File: src/rtl/systolic_stream_sorter_if.sv
// Stream handshake bundle between a key producer/consumer and the systolic sorter.
// The producer/consumer side uses master and the sorter uses slave.
interface systolic_stream_sorter_if #(
  parameter int NUMINPUTS = 16,
  parameter int WIDTH     = 16
);
  logic                               in_valid;
  logic                               in_ready;
  logic [WIDTH-1:0]                   in_data;
  logic                               in_last;
  logic                               desc;
  logic                               out_valid;
  logic                               out_ready;
  logic [WIDTH-1:0]                   out_data;
  logic                               out_last;
  logic [$clog2(NUMINPUTS+1)-1:0]     count;

  modport master (
    output in_valid, in_data, in_last, desc, out_ready,
    input  in_ready, out_valid, out_data, out_last, count
  );

  modport slave (
    input  in_valid, in_data, in_last, desc, out_ready,
    output in_ready, out_valid, out_data, out_last, count
  );
endinterface

File: src/rtl/systolic_stream_sorter.sv
// Insertion-style systolic sorter: keys are placed in rank order as they arrive,
// then the batch is shifted out of cell 0 in order.
module systolic_stream_sorter #(
  parameter int NUMINPUTS = 16,
  parameter int WIDTH     = 16
) (
  input logic                     clk,
  input logic                     reset,
  systolic_stream_sorter_if.slave bus
);
  localparam int CW = $clog2(NUMINPUTS+1);
  localparam logic [0:0] LOAD  = 1'b0;
  localparam logic [0:0] DRAIN = 1'b1;

  logic [0:0]       state;
  logic [CW-1:0]    cnt;
  logic             desc_lat;
  logic [WIDTH-1:0] key     [NUMINPUTS];
  logic [WIDTH-1:0] key_nxt [NUMINPUTS];
  logic [NUMINPUTS-1:0] occ;
  logic [NUMINPUTS-1:0] occ_nxt;
  logic [NUMINPUTS-1:0] keep;
  logic             accept;
  logic             pop;
  logic             desc_eff;

  // Strict ordering so an equal incoming key lands after existing equal keys.
  function automatic logic ranks_before(input logic [WIDTH-1:0] a,
                                        input logic [WIDTH-1:0] b,
                                        input logic             dsc);
    return dsc ? (a > b) : (a < b);
  endfunction

  assign accept   = bus.in_valid && (state == LOAD);
  assign pop      = bus.out_ready && (state == DRAIN);
  assign desc_eff = (cnt == '0) ? bus.desc : desc_lat;

  always_comb begin
    for (int i = 0; i < NUMINPUTS; i++) begin
      keep[i] = occ[i] && !ranks_before(bus.in_data, key[i], desc_eff);
    end
  end

  always_comb begin
    key_nxt = key;
    occ_nxt = occ;
    if (accept) begin
      if (!keep[0]) begin
        key_nxt[0] = bus.in_data;
        occ_nxt[0] = 1'b1;
      end
      for (int i = 1; i < NUMINPUTS; i++) begin
        if (!keep[i]) begin
          if (keep[i-1]) begin
            key_nxt[i] = bus.in_data;
            occ_nxt[i] = 1'b1;
          end else begin
            key_nxt[i] = key[i-1];
            occ_nxt[i] = occ[i-1];
          end
        end
      end
    end else if (pop) begin
      for (int i = 0; i < NUMINPUTS-1; i++) begin
        key_nxt[i] = key[i+1];
        occ_nxt[i] = occ[i+1];
      end
      key_nxt[NUMINPUTS-1] = '0;
      occ_nxt[NUMINPUTS-1] = 1'b0;
    end
  end

  always_ff @(posedge clk) begin
    if (reset) begin
      state    <= LOAD;
      cnt      <= '0;
      desc_lat <= 1'b0;
      occ      <= '0;
      for (int i = 0; i < NUMINPUTS; i++) key[i] <= '0;
    end else begin
      key <= key_nxt;
      occ <= occ_nxt;
      if (accept) begin
        cnt <= cnt + 1'b1;
        if (cnt == '0) desc_lat <= bus.desc;
        if (bus.in_last || (cnt == CW'(NUMINPUTS-1))) state <= DRAIN;
      end else if (pop) begin
        cnt <= cnt - 1'b1;
        if (cnt == CW'(1)) state <= LOAD;
      end
    end
  end

  assign bus.in_ready  = (state == LOAD);
  assign bus.out_valid = (state == DRAIN);
  assign bus.out_data  = key[0];
  assign bus.out_last  = (cnt == CW'(1));
  assign bus.count     = cnt;
endmodule
File: src/flat_wrapper.sv
// flat-port wrapper written by rule: the top's interface ports become plain ports
module systolic_stream_sorter_flat 
#(
  parameter int NUMINPUTS = 16,
  parameter int WIDTH     = 16
)
  (clk, reset, bus_in_valid, bus_in_data, bus_in_last, bus_desc, bus_out_ready, bus_in_ready, bus_out_valid, bus_out_data, bus_out_last, bus_count);
  systolic_stream_sorter_if #(.NUMINPUTS(NUMINPUTS), .WIDTH(WIDTH)) bus_i ();
  input logic clk;
  input logic reset;
  input wire logic [$bits(bus_i.in_valid)-1:0] bus_in_valid;
  input wire logic [$bits(bus_i.in_data)-1:0] bus_in_data;
  input wire logic [$bits(bus_i.in_last)-1:0] bus_in_last;
  input wire logic [$bits(bus_i.desc)-1:0] bus_desc;
  input wire logic [$bits(bus_i.out_ready)-1:0] bus_out_ready;
  output wire logic [$bits(bus_i.in_ready)-1:0] bus_in_ready;
  output wire logic [$bits(bus_i.out_valid)-1:0] bus_out_valid;
  output wire logic [$bits(bus_i.out_data)-1:0] bus_out_data;
  output wire logic [$bits(bus_i.out_last)-1:0] bus_out_last;
  output wire logic [$bits(bus_i.count)-1:0] bus_count;
  assign bus_i.in_valid = bus_in_valid;
  assign bus_i.in_data = bus_in_data;
  assign bus_i.in_last = bus_in_last;
  assign bus_i.desc = bus_desc;
  assign bus_i.out_ready = bus_out_ready;
  assign bus_in_ready = bus_i.in_ready;
  assign bus_out_valid = bus_i.out_valid;
  assign bus_out_data = bus_i.out_data;
  assign bus_out_last = bus_i.out_last;
  assign bus_count = bus_i.count;
  systolic_stream_sorter #(.NUMINPUTS(NUMINPUTS), .WIDTH(WIDTH)) u_core (.clk(clk), .reset(reset), .bus(bus_i));
endmodule
File: config.mk
export PLATFORM = asap7
export DESIGN_NAME = systolic_stream_sorter_flat
export DESIGN_NICKNAME = d
export VERILOG_FILES = /design/src/rtl/systolic_stream_sorter_if.sv /design/src/rtl/systolic_stream_sorter.sv /design/src/flat_wrapper.sv
export SDC_FILE = /design/constraint.sdc
export NUM_CORES = 1
export LEC_CHECK = 0
export BUFFER_PORTS_ARGS = -buffer_cell BUFx4_ASAP7_75t_R
export CAP_MARGIN = 20
export CORE_MARGIN = 1
export CORE_UTILIZATION = 55
export CORNER = BC
export CTS_CLUSTER_SIZE = 24
export DETAILED_ROUTE_END_ITERATION = 8
export GPL_ROUTABILITY_DRIVEN = 1
export GPL_TIMING_DRIVEN = 0
export PLACE_DENSITY_LB_ADDON = 0.12
export SLEW_MARGIN = 5
export SYNTH_ARGS = -nofsm -noshare
export SYNTH_HDL_FRONTEND = slang
export SYNTH_SLANG_ARGS = --single-unit
File: constraint.sdc
# times in ps, capacitances in fF
create_clock -name clk -period 450 [get_ports clk]
set_clock_uncertainty 15 [all_clocks]
set_input_delay 90 -clock clk [delete_from_list [all_inputs] [get_ports clk]]
set_output_delay 90 -clock clk [all_outputs]
set_load 0.5 [all_outputs]
# --- Yosys cells after proc, flatten, opt, wreduce, memory -nomap -nowiden ---
# Cells that the tools add are included.
totals:
  romBits: 0
  memories: 0
  latchBits: 0
  output_inout_bits: 24
  ff_bits: 279
  elab_cells: 233
  ram_bits: 0
classes:
  n_reduce_logical: 55
  mux: 89
  magnitude_cmp: 32
  n_shift: 0
  div: 0
  bitwise_logic: 1
  eq_ne: 19
  mul: 0
  n_addsub: 2
op_table:
  columns: ["op", "n"]
  rows:
  - ["16-bit two-way mux", 33]
  - ["256-bit two-way mux", 2]
  - ["16-bit > comparator", 16]
  - ["16-bit less-than comparator", 16]
  - ["1-bit two-way mux", 52]
  - ["2-bit != test, second input constant", 17]
  - ["2-bit AND reduction", 16]
  - ["1-bit logical AND", 18]
  - ["1-bit zero test", 16]
  - ["5-bit two-way mux", 2]
  - ["5-bit by 1-bit adder with 5-bit output, second input constant", 1]
  - ["5-bit by 1-bit equality test with 1-bit output, second input constant", 1]
  - ["5-bit by 4-bit equality test with 1-bit output, second input constant", 1]
  - ["5-bit zero test", 1]
  - ["5-bit by 1-bit subtractor with 5-bit output, second input constant", 1]
  - ["2-bit nonzero test", 2]
  - ["3-bit AND reduction", 1]
  - ["1-bit logical OR", 1]
  - ["1-bit NOT", 1]

# --- Depth between registers and ports, before layout ---
# Gate-level depths: netlist of the first run.
depth:
  word_depth: 8
  ltp_mapped: 13

# --- Worst setup path after synthesis of the first run ---
# Ideal clock, no wire load.
synth_path:
  path_type: "in2reg"
  start: "input bus_in_data[3]"
  end: "register u_core.key[101] (netlist name)"
  path_slack_ps: 79.7
  required_time_ps: 419.6
  arrival_time_ps: 339.9
  cell_stages: 11
  cell_sequence: "BUFx3 BUFx3 XOR2x2 AND5x1 AND5x1 OA21x2 OAI21x1 NAND3x1 AND3x1 BUFx3 AO32x1"
synth_via:
  elab_chain_len: 7
  elab_cells_between_ends: 15
  cone_classes: "order compare: 4; eq/ne: 1; mux: 5; reduce/logical: 5"
synth_lines:
  columns: ["element", "line_no", "source"]
  rows:
  - ["start: declaration", "flat_wrapper.sv:12", "input wire logic [$bits(bus_i.in_data)-1:0] bus_in_data;"]
  - ["16-bit less-than comparator / 16-bit > comparator (equally long branches)", "systolic_stream_sorter.sv:31", "return dsc ? (a > b) : (a < b);"]
  - ["1-bit two-way mux", "systolic_stream_sorter.sv:31", null]
  - ["1-bit zero test", "systolic_stream_sorter.sv:40", "keep[i] = occ[i] && !ranks_before(bus.in_data, key[i], desc_eff);"]
  - ["1-bit logical AND", "systolic_stream_sorter.sv:40", null]
  - ["16-bit two-way mux", "systolic_stream_sorter.sv:54", "if (keep[i-1]) begin"]
  - ["16-bit two-way mux", "systolic_stream_sorter.sv:53", "if (!keep[i]) begin"]
  - ["256-bit two-way mux", "systolic_stream_sorter.sv:47", "if (accept) begin"]
  - ["end signal: assignment", "systolic_stream_sorter.sv:81", "key <= key_nxt;"]
  - ["end: declaration", "systolic_stream_sorter.sv:18", "logic [WIDTH-1:0] key [NUMINPUTS];"]
# Parallel ways exist; a longest one is shown, timed or not. The select of a mux whose other input is x is not followed.
# A chain may end at the register's enable or synchronous reset.

# --- Final worst setup path of the first run ---
layout_path:
  start: "input bus_in_data[9]"
  end: "register u_core.key[59] (netlist name)"
# Same word-level chain as after synthesis.

==> flow_summary.ini, run 1 <==
[finish]
fin_nets = 2848
drive_gt1_share_pct = 39.5
fillerInstances = 3315
stdcell_area_um2 = 363
final_common_cell = DFFHQNx1
fin_util_pct = 58.4
area_growth_pct = 4.63
antenna_cells = 0
final_cell_mix = DFFHQNx1, INVx1, OA211x2
seq_area_um2 = 81.4
multi_input_area_um2 = 231

[flow_run]
maxCapViolations = 0

[sta]
setup_violations = 0
hold_violations = 0
worstMarginPinSlew_ps = 124
tns_ps = 0
maxSlewHeadroom_pct = 61.1
fmax_ghz = 2.52
fin_crit_ps = 397
fin_crit_sh_pct = 88.1
finalMaxSlewViolations = 0
rsz0062_at_grt = no

[die]
rows = 92
core_um2 = 622
die_area_um2 = 736
start_util_pct = 55.8
die_w_um = 27.1
die_h_um = 27.1
io_pins = 46

[critical_path]
cp_top_family = compound AO/OA/AOI/OAI gates
worstPathArrival_ps = 445
crit_path_max_fanout = 10
cp.required_ps = 498
crit_path_top_delay_cell = AOI211x1
end_kind = register
critical-path-max-stage-delay_ps = 50
path_class = input port to register
path_cells = BUFx4 > BUFx2 > BUFx3 > AO22x1 > AOI221x1 > AND4x1 > AND3x1 > AOI211x1 > NOR2x2 > AOI211x1 > BUFx6f > AO22x2
crit_top_cell = AOI211x1
crit_path_start_kind = input port
path_buf_inv = 4
r2r_slack_ps = 69

[drt]
wl_um = 12800
drcViolationCount = 0
vias = 31400
vias_per_cell = 10.4
drtIter0Drc = 1005
firstDrtPassIters = 5
wl_per_cell_um = 4.22
ant_nets = 0

[clocking]
clock-root-buffer = BUFx8
cts-buffers-inserted = 18
insertion_delay_ps = 71
clockBufferDepth = 3
cts.repair.resized = 0
clk_pin_slew_ps = 13
ctsHoldBuffers = 0
postCtsSetupBuffers = 0
htreeDepth = 1
cts_sinks = 279
tritoncts = built

[pwr]
power.switching_w = 0.00131
pwr-share-seq_pct = 35.7
ir_drop_v = 0.00397
power.density_nw_per_um2 = 9830
p_clk_share_pct = 23.3
p_int_w = 0.00226
p_total_w = 0.00357
switching_share_pct = 36.8
power.leakage_nw = 226
power_frac_comb_pct = 41.1

[yosys]
synth-async-reset-ratio_pct = 0
ys_types = 49
synthFlopType = DFFHQNx1
ys_warn_count = 1
netlist_instances = 2775
ys_seq_area_share_pct = 23.4
synth_seq_cells = 279
syn_nets = 2797
avgSynthCellArea_um2 = 0.125
netlist_area_um2 = 347

[global_routing]
grt_overflow = 0
grt_pass1_vias = 26000
grt.total_usage_pct = 19.9
grt_max_degree = 23
grt_pass1_wl_um = 17300

[place]
dpl_cell_area_um2 = 356
dpl.hpwl_um = 10100
gp_congestion = 0.712
portBuffers = 31

[hold_path]
min_path_type = register to register

[run_status]
status = completed
==> worst register-to-register path: cells and delay by family, from the launching register on <==
family	cells	stage delay (ps)
buffers and inverters	3	75
and+or+nand+nor	4	98
AOI/OAI and AO/OA	4	152
DFF	1	36
==> per-stage QoR <==
stage / instances / setup slack, ps / hold slack (ps)
after global placement: 2990 / 3.97 / 27.5
after global routing: 3020 / 62.2 / 30.0
after detailed placement: 2990 / 0.947 / 27.9
final: 3020 / 53.5 / 28.7
after CTS: 3020 / 73.5 / 28.3
after floorplan: 2775 / 79.7 / 24.4
==> Yosys cell counts, types with 6 or more instances <==
cell type  instances  area (µm²)
AOI21x1           70        8.16
NOR2x1            34        2.97
AND5x1            21        2.45
OR4x1             61        6.23
XOR2x2           136        21.8
AOI221x1          65        13.3
BUFx6f            13        1.90
AO33x2            32        4.67
BUFx3             43        3.76
AO21x1           115        10.1
AND4x1            68        6.94
AO32x1           100        11.7
AOI211x1          41        7.17
OAI22x1           35        5.10
AND3x1            39        3.41
OR3x1             70        6.12
AO211x2           10        2.33
AO221x1           53        7.73
XNOR2x2           31        4.97
DFFHQNx1         279        81.4
OAI21x1           37        4.32
AOI22x1           24        3.50
OA21x2           102        10.4
OR2x2             60        5.25
BUFx4f            10        1.17
INVx1            278        12.2
BUFx2            212        15.5
XOR2x1             6        1.05
OA22x2            19        2.77
OA211x2          253        29.5
AND2x2            70        6.12
AO22x1            93        12.2
NOR2x2             8        1.17
AO22x2            10        1.46
MAJx2             30        3.94
NAND2x1          216        18.9
==> state kept, by name, summed over array words and instances (netlist names) <==
signal / flops
u_core.desc_lat: 1
u_core.bus.out_data: 16
u_core.key: 240
u_core.occ: 16
u_core.bus.count: 5
u_core.bus.out_valid: 1
==> power by group through the flow <==
stage	registers, W	clock network (W)	logic, W
after floorplan	0.00126	0	0.00122
after global placement	0.00130	0	0.00142
after detailed placement	0.00130	0	0.00143
after CTS	0.00127	0.000822	0.00143
after global routing	0.00128	0.000850	0.00149
final	0.00127	0.000830	0.00147
==> metal layers <==
layer | wire (µm) | vias to the layer above | global-route usage [%]
M1 | - | 10500 | -
M2 | 3810 | 17000 | 42.8
M3 | 6210 | 3339 | 41.9
M4 | 2060 | 492 | 6.13
M5 | 595 | 32 | 5.63
M6 | 47 | 6 | 0.135
M7 | 29 | - | 0.395
==> logic make-up (layout without fill, tap and decap cells) <==
group | after synthesis | after routing | synth area share [%]
XOR/XNOR | 173 | 173 | 8.02
flip-flops | 279 | 279 | 23.4
buffers and inverters | 561 | 622 | 10.2
AO/OA/AOI/OAI | 1066 | 1066 | 39.1
AND/OR/NAND/NOR | 666 | 666 | 18.2
adder cells (fa/ha/maj) | 30 | 30 | 1.13
==> worst paths after layout <==
path / startpoint / end / cells after the start
worst min-delay path: u_core.key[239] / u_core.key[239] / 1
worst max-delay path: bus_in_data[9] / u_core.key[59] / 12
worst min register to register: u_core.key[239] / u_core.key[239] / 1
worst max register to register: u_core.bus.count[1] / u_core.key[59] / 11
==> final cells by class <==
cell class              instances  share of cell area [%]
multi-input cells            1935                    63.5
flip-flops and latches        279                    22.4
plain buffers                 281                    6.35
inverters                     280                    3.38
clock buffers                  27                    2.01
well taps                     184                    1.48
repair buffers                 31                   0.871
clock inverters                 3                  0.0682
(Power assumes the default switching activity.)
==> run 2, diff against run 1 <==
--- a/config.mk
+++ b/config.mk
@@ -7,15 +7,17 @@
 export LEC_CHECK = 0
 export BUFFER_PORTS_ARGS = -buffer_cell BUFx4_ASAP7_75t_R
 export CAP_MARGIN = 20
+export CELL_PAD_IN_SITES_DETAIL_PLACEMENT = 1
+export CELL_PAD_IN_SITES_GLOBAL_PLACEMENT = 2
 export CORE_MARGIN = 1
-export CORE_UTILIZATION = 55
+export CORE_UTILIZATION = 43
 export CORNER = BC
 export CTS_CLUSTER_SIZE = 24
 export DETAILED_ROUTE_END_ITERATION = 8
 export GPL_ROUTABILITY_DRIVEN = 1
 export GPL_TIMING_DRIVEN = 0
 export PLACE_DENSITY_LB_ADDON = 0.12
-export SLEW_MARGIN = 5
+export SLEW_MARGIN = 20
 export SYNTH_ARGS = -nofsm -noshare
 export SYNTH_HDL_FRONTEND = slang
 export SYNTH_SLANG_ARGS = --single-unit
==> run 2 against run 1 <==
  * Register-to-register slack worse by 6 ps
  * Design area up 0.84%
  * Cell count up 2.7%
  * Critical path type unchanged
  * Critical endpoint is now u_core.key[61]
  * Largest power group unchanged
==> flow_summary.ini, run 2 (same netlist as run 1, synthesis figures left out) <==
[run_status]
status = completed

[drt]
vias_per_cell = 10.1
vias = 31300
wl_um = 14300
drtIter0Drc = 939
drcViolationCount = 0
firstDrtPassIters = 4
wl_per_cell_um = 4.60
ant_nets = 0

[die]
rows = 104
die_area_um2 = 925
core_um2 = 796
die_h_um = 30.4
die_w_um = 30.4
start_util_pct = 43.6
io_pins = 46

[place]
gp_congestion = 0.683
dp.cells = 3067
portBuffers = 31
dpl.hpwl_um = 11500

[hold_path]
min_path_type = register to register
min-delay-start = u_core.key[239]

[pwr]
switching_share_pct = 37.6
p_clk_share_pct = 23.8
ir_drop_v = 0.00421
power.switching_w = 0.00136
p_int_w = 0.00226
p_total_w = 0.00362
power_frac_comb_pct = 41.1
power.leakage_nw = 226
power.density_nw_per_um2 = 9890
pwr-share-seq_pct = 35.1

[finish]
final_cell_mix = DFFHQNx1, INVx1, OA211x2
multi_input_area_um2 = 231
largest-register = u_core.key
area_growth_pct = 5.51
drive_gt1_share_pct = 39.6
fillerInstances = 5171
final-instance-count-excl-fill = 3101
largest_reg_flops = 240
fin_nets = 2849
final_common_cell = DFFHQNx1
antenna_cells = 0
seq_area_um2 = 81.4

[sta]
maxSlewHeadroom_pct = 62.9
fin_crit_ps = 401
setup_violations = 0
hold_violations = 0
worstMarginPinSlew_ps = 119
fin_crit_sh_pct = 89.2
fmax_ghz = 2.49
tns_ps = 0
finalMaxSlewViolations = 0
rsz0062_at_grt = no

[clocking]
ctsHoldBuffers = 0
tritoncts = built
cts_sinks = 279
htreeDepth = 1
insertion_delay_ps = 74
postCtsSetupBuffers = 0
cts.repair.resized = 0
cts-buffers-inserted = 19
clock-root-buffer = BUFx8
clockBufferDepth = 3
clk_pin_slew_ps = 14

[global_routing]
m3_usage_pct = 38.5
grt.m4_usage_pct = 3.97
use_m2_pct = 39.7
grt_max_degree = 22
grt_pass1_wl_um = 19200
grt-busiest-layer = M2
grt.total_usage_pct = 17.8
grt_overflow = 0
grt_pass1_vias = 26400

[critical_path]
crit_top_cell = AOI211x1
end_kind = register
cp.required_ps = 498
crit_path_start_kind = input port
path_class = input port to register
crit_start = bus_in_data[9]
crit_path_max_fanout = 10
critical-path-max-stage-delay_ps = 51
rr_startpoint = u_core.bus.count[1]
crit_path_top_delay_cell = AOI211x1
path_cells = BUFx4 > BUFx2 > BUFx3 > AO22x1 > AOI221x1 > AND4x1 > AND3x1 > AOI211x1 > NOR2x2 > AOI211x1 > BUFx6f > AO22x2
worstPathArrival_ps = 449

[flow_run]
maxCapViolations = 0
-- run 2: changes by cell type in the layout (fill, tap and decap cells not counted), sizes merged --
| cell | delta |
|---|---|
| INV | -1 |
| CKINVDC | +2 |
| BUF | +3 |
-- run 2: cell type report --
class / count / share of cell area [%]
timing repair buffer: 31 / 0.864
buffer: 281 / 6.30
tap: 261 / 2.08
inverter: 280 / 3.35
clock buffer: 30 / 2.02
clock inverter: 4 / 0.259
sequential: 279 / 22.2
multi-input combinational: 1935 / 62.9
-- run 2: final timing paths --
| kind | end | slack (ps) | cells past startpoint |
|---|---|---|---|
| worst max register to register | u_core.key[61] | 63 | 11 |
| worst min-delay path | u_core.key[239] | 29 | 1 |
| worst min register to register | u_core.key[239] | 29 | 1 |
| worst max-delay path | u_core.key[61] | 49 | 12 |
-- run 2: metrics by stage --
step	cell area (µm²)	setup WS [ps]	hold WS, ps	utilization, %
2_1_floorplan	347	79.7	24.4	-
3_3_place_gp	358	-7.21	27.8	45.0
3_5_place_dp	358	-6.88	27.1	45.0
4_1_cts	366	66.2	28.0	46.0
5_1_grt	366	50.9	29.5	46.0
6_report	366	48.7	28.5	46.0
-- run 2: power by group through the flow --
stage	clock network, W	registers, W	logic [W]
after floorplan	0	0.00126	0.00122
after global placement	0	0.00130	0.00145
after detailed placement	0	0.00130	0.00146
after CTS	0.000859	0.00127	0.00147
after global routing	0.000885	0.00128	0.00152
final	0.000863	0.00127	0.00149
-- run 2: layer usage --
layer / routed length (µm) / share of wire [%]
M2: 5100 / 36
M3: 7150 / 50
M4: 1560 / 11
M5: 463 / 3.2
M6: 5 / 0.035
M7: 0 / 0
-- run 2: critical path: cells and delay by family --
kind / cells / cell delay (ps)
AO/OA/AOI/OAI: 5 / 138
buffers and inverters: 4 / 105
AND/OR/NAND/NOR: 3 / 96
==> run 3, diff against run 2 <==
--- a/config.mk
+++ b/config.mk
@@ -10,8 +10,9 @@
 export CELL_PAD_IN_SITES_DETAIL_PLACEMENT = 1
 export CELL_PAD_IN_SITES_GLOBAL_PLACEMENT = 2
 export CORE_MARGIN = 1
-export CORE_UTILIZATION = 43
+export CORE_UTILIZATION = 44
 export CORNER = BC
+export CTS_BUF_LIST = BUFx8_ASAP7_75t_R
 export CTS_CLUSTER_SIZE = 24
 export DETAILED_ROUTE_END_ITERATION = 8
 export GPL_ROUTABILITY_DRIVEN = 1
==> run 3 against run 2 <==
  * Global-route usage increased by 0.41 points
  * Combinational power barely moved
  * Largest power group unchanged
  * Critical path depth stayed put
==> flow_summary.ini, run 3 (same netlist as run 1, synthesis figures left out) <==
[run_status]
status = completed

[die]
start_util_pct = 44.6
die_h_um = 30.1
rows = 103
core_um2 = 779
die_w_um = 30.1
die_area_um2 = 906
io_pins = 46

[finish]
fin_util_pct = 47.3
fin_nets = 2869
largest_reg_flops = 240
drive_gt1_share_pct = 40.1
multi_input_area_um2 = 231
final_cell_mix = INVx1, DFFHQNx1, OA211x2
largest-register = u_core.key
fillerInstances = 5066
final_common_cell = INVx1
antenna_cells = 0
area_growth_pct = 6.09
seq_area_um2 = 81.4

[drt]
drcViolationCount = 0
firstDrtPassIters = 5
vias_per_cell = 10.0
wl_per_cell_um = 4.53
wl_um = 14200
vias = 31500
drtIter0Drc = 767
ant_nets = 0

[critical_path]
r2r_slack_ps = 68
crit_path_end = u_core.key[59]
worstPathArrival_ps = 446
crit_start = bus_in_data[9]
reg2reg_depth = 11
worstReg2RegEnd = u_core.key[83]
rr_startpoint = u_core.bus.count[1]
path_class = input port to register
crit_path_start_kind = input port
end_kind = register
crit_path_max_fanout = 10
cp.required_ps = 495

[clocking]
htreeDepth = 2
tritoncts = built
ctsHoldBuffers = 0
clockBufferDepth = 3
clk_pin_slew_ps = 12
cts.repair.resized = 0
clock-root-buffer = BUFx8
cts-buffers-inserted = 39
postCtsSetupBuffers = 0
cts_sinks = 279
insertion_delay_ps = 67

[sta]
fmax_ghz = 2.50
hold-worst-slack_ps = 28.5
hold_violations = 0
worstMarginPinSlew_ps = 131
tns_ps = 0
fin_crit_ps = 400
finalMaxSlewViolations = 0
fin_crit_sh_pct = 89.0
rsz0062_at_grt = no
setup_violations = 0
maxSlewHeadroom_pct = 58.9

[global_routing]
grt.total_usage_pct = 18.2
grt_overflow = 0
grt_pass1_wl_um = 19000
grt_max_degree = 11
grt_pass1_vias = 26700

[pwr]
power.density_nw_per_um2 = 10100
power.leakage_nw = 227
ir_drop_v = 0.00291

[place]
gp_congestion = 0.689
portBuffers = 31
dpl.hpwl_um = 11400

[hold_path]
min_path_type = register to register

[flow_run]
maxCapViolations = 0
[run 3: worst min path at each step]
| stage | from | endpoint | slack, ps | cells past startpoint |
|---|---|---|---|---|
| 3_3_place_gp | u_core.key[239] | u_core.key[239] | 27 | 1 |
| 5_1_grt | u_core.key[235] | u_core.key[235] | 30 | 1 |
| 3_5_place_dp | u_core.key[239] | u_core.key[239] | 28 | 1 |
| 6_report | u_core.key[239] | u_core.key[239] | 28 | 1 |
| 2_1_floorplan | u_core.key[40] | u_core.key[40] | 24 | 1 |
| 4_1_cts | u_core.key[235] | u_core.key[235] | 28 | 1 |
[run 3: layout make-up]
type,count,area share [%]
clock buffer,55,2.61
multi-input combinational,1935,62.6
inverter,280,3.33
clock inverter,16,0.226
tap,258,2.04
timing repair buffer,31,0.859
sequential,279,22.1
buffer,281,6.26
[run 3: metal layers]
layer | global-route usage [%] | vias up | wire length [µm]
M7 | 0.148 | - | 13
M6 | 0 | 2 | 4
M5 | 4.53 | 6 | 543
M4 | 4.98 | 311 | 1670
M3 | 38.8 | 2518 | 7060
M2 | 39.5 | 18100 | 4920
M1 | - | 10500 | -
[run 3: critical path: stages]
cell      delay, ps
BUFx4            18
BUFx2            28
BUFx3            30
AO22x1           29
AOI221x1         12
AND4x1           34
AND3x1           25
AOI211x1         27
NOR2x2           35
AOI211x1         50
BUFx6f           30
AO22x2           20
[run 3: power breakdown]
| part | internal [W] | switching (W) | leakage, nW |
|---|---|---|---|
| registers | 0.00110 | 0.000173 | 45.5 |
| clock network | 0.000558 | 0.000399 | 8.78 |
| logic | 0.000700 | 0.000789 | 173 |
| total | 0.00236 | 0.00136 | 227 |
[run 3: through the flow]
stage | power, W | std cells | cell area, µm² | setup slack, ps
after floorplan | 0.00248 | 2775 | 347 | 79.7
final | 0.00372 | 3135 | 368 | 49.6
after CTS | 0.00368 | 3135 | 368 | 60.2
after global placement | 0.00274 | 3064 | 358 | -8.30
after global routing | 0.00378 | 3135 | 368 | 46.1
after detailed placement | 0.00276 | 3064 | 358 | -10.9
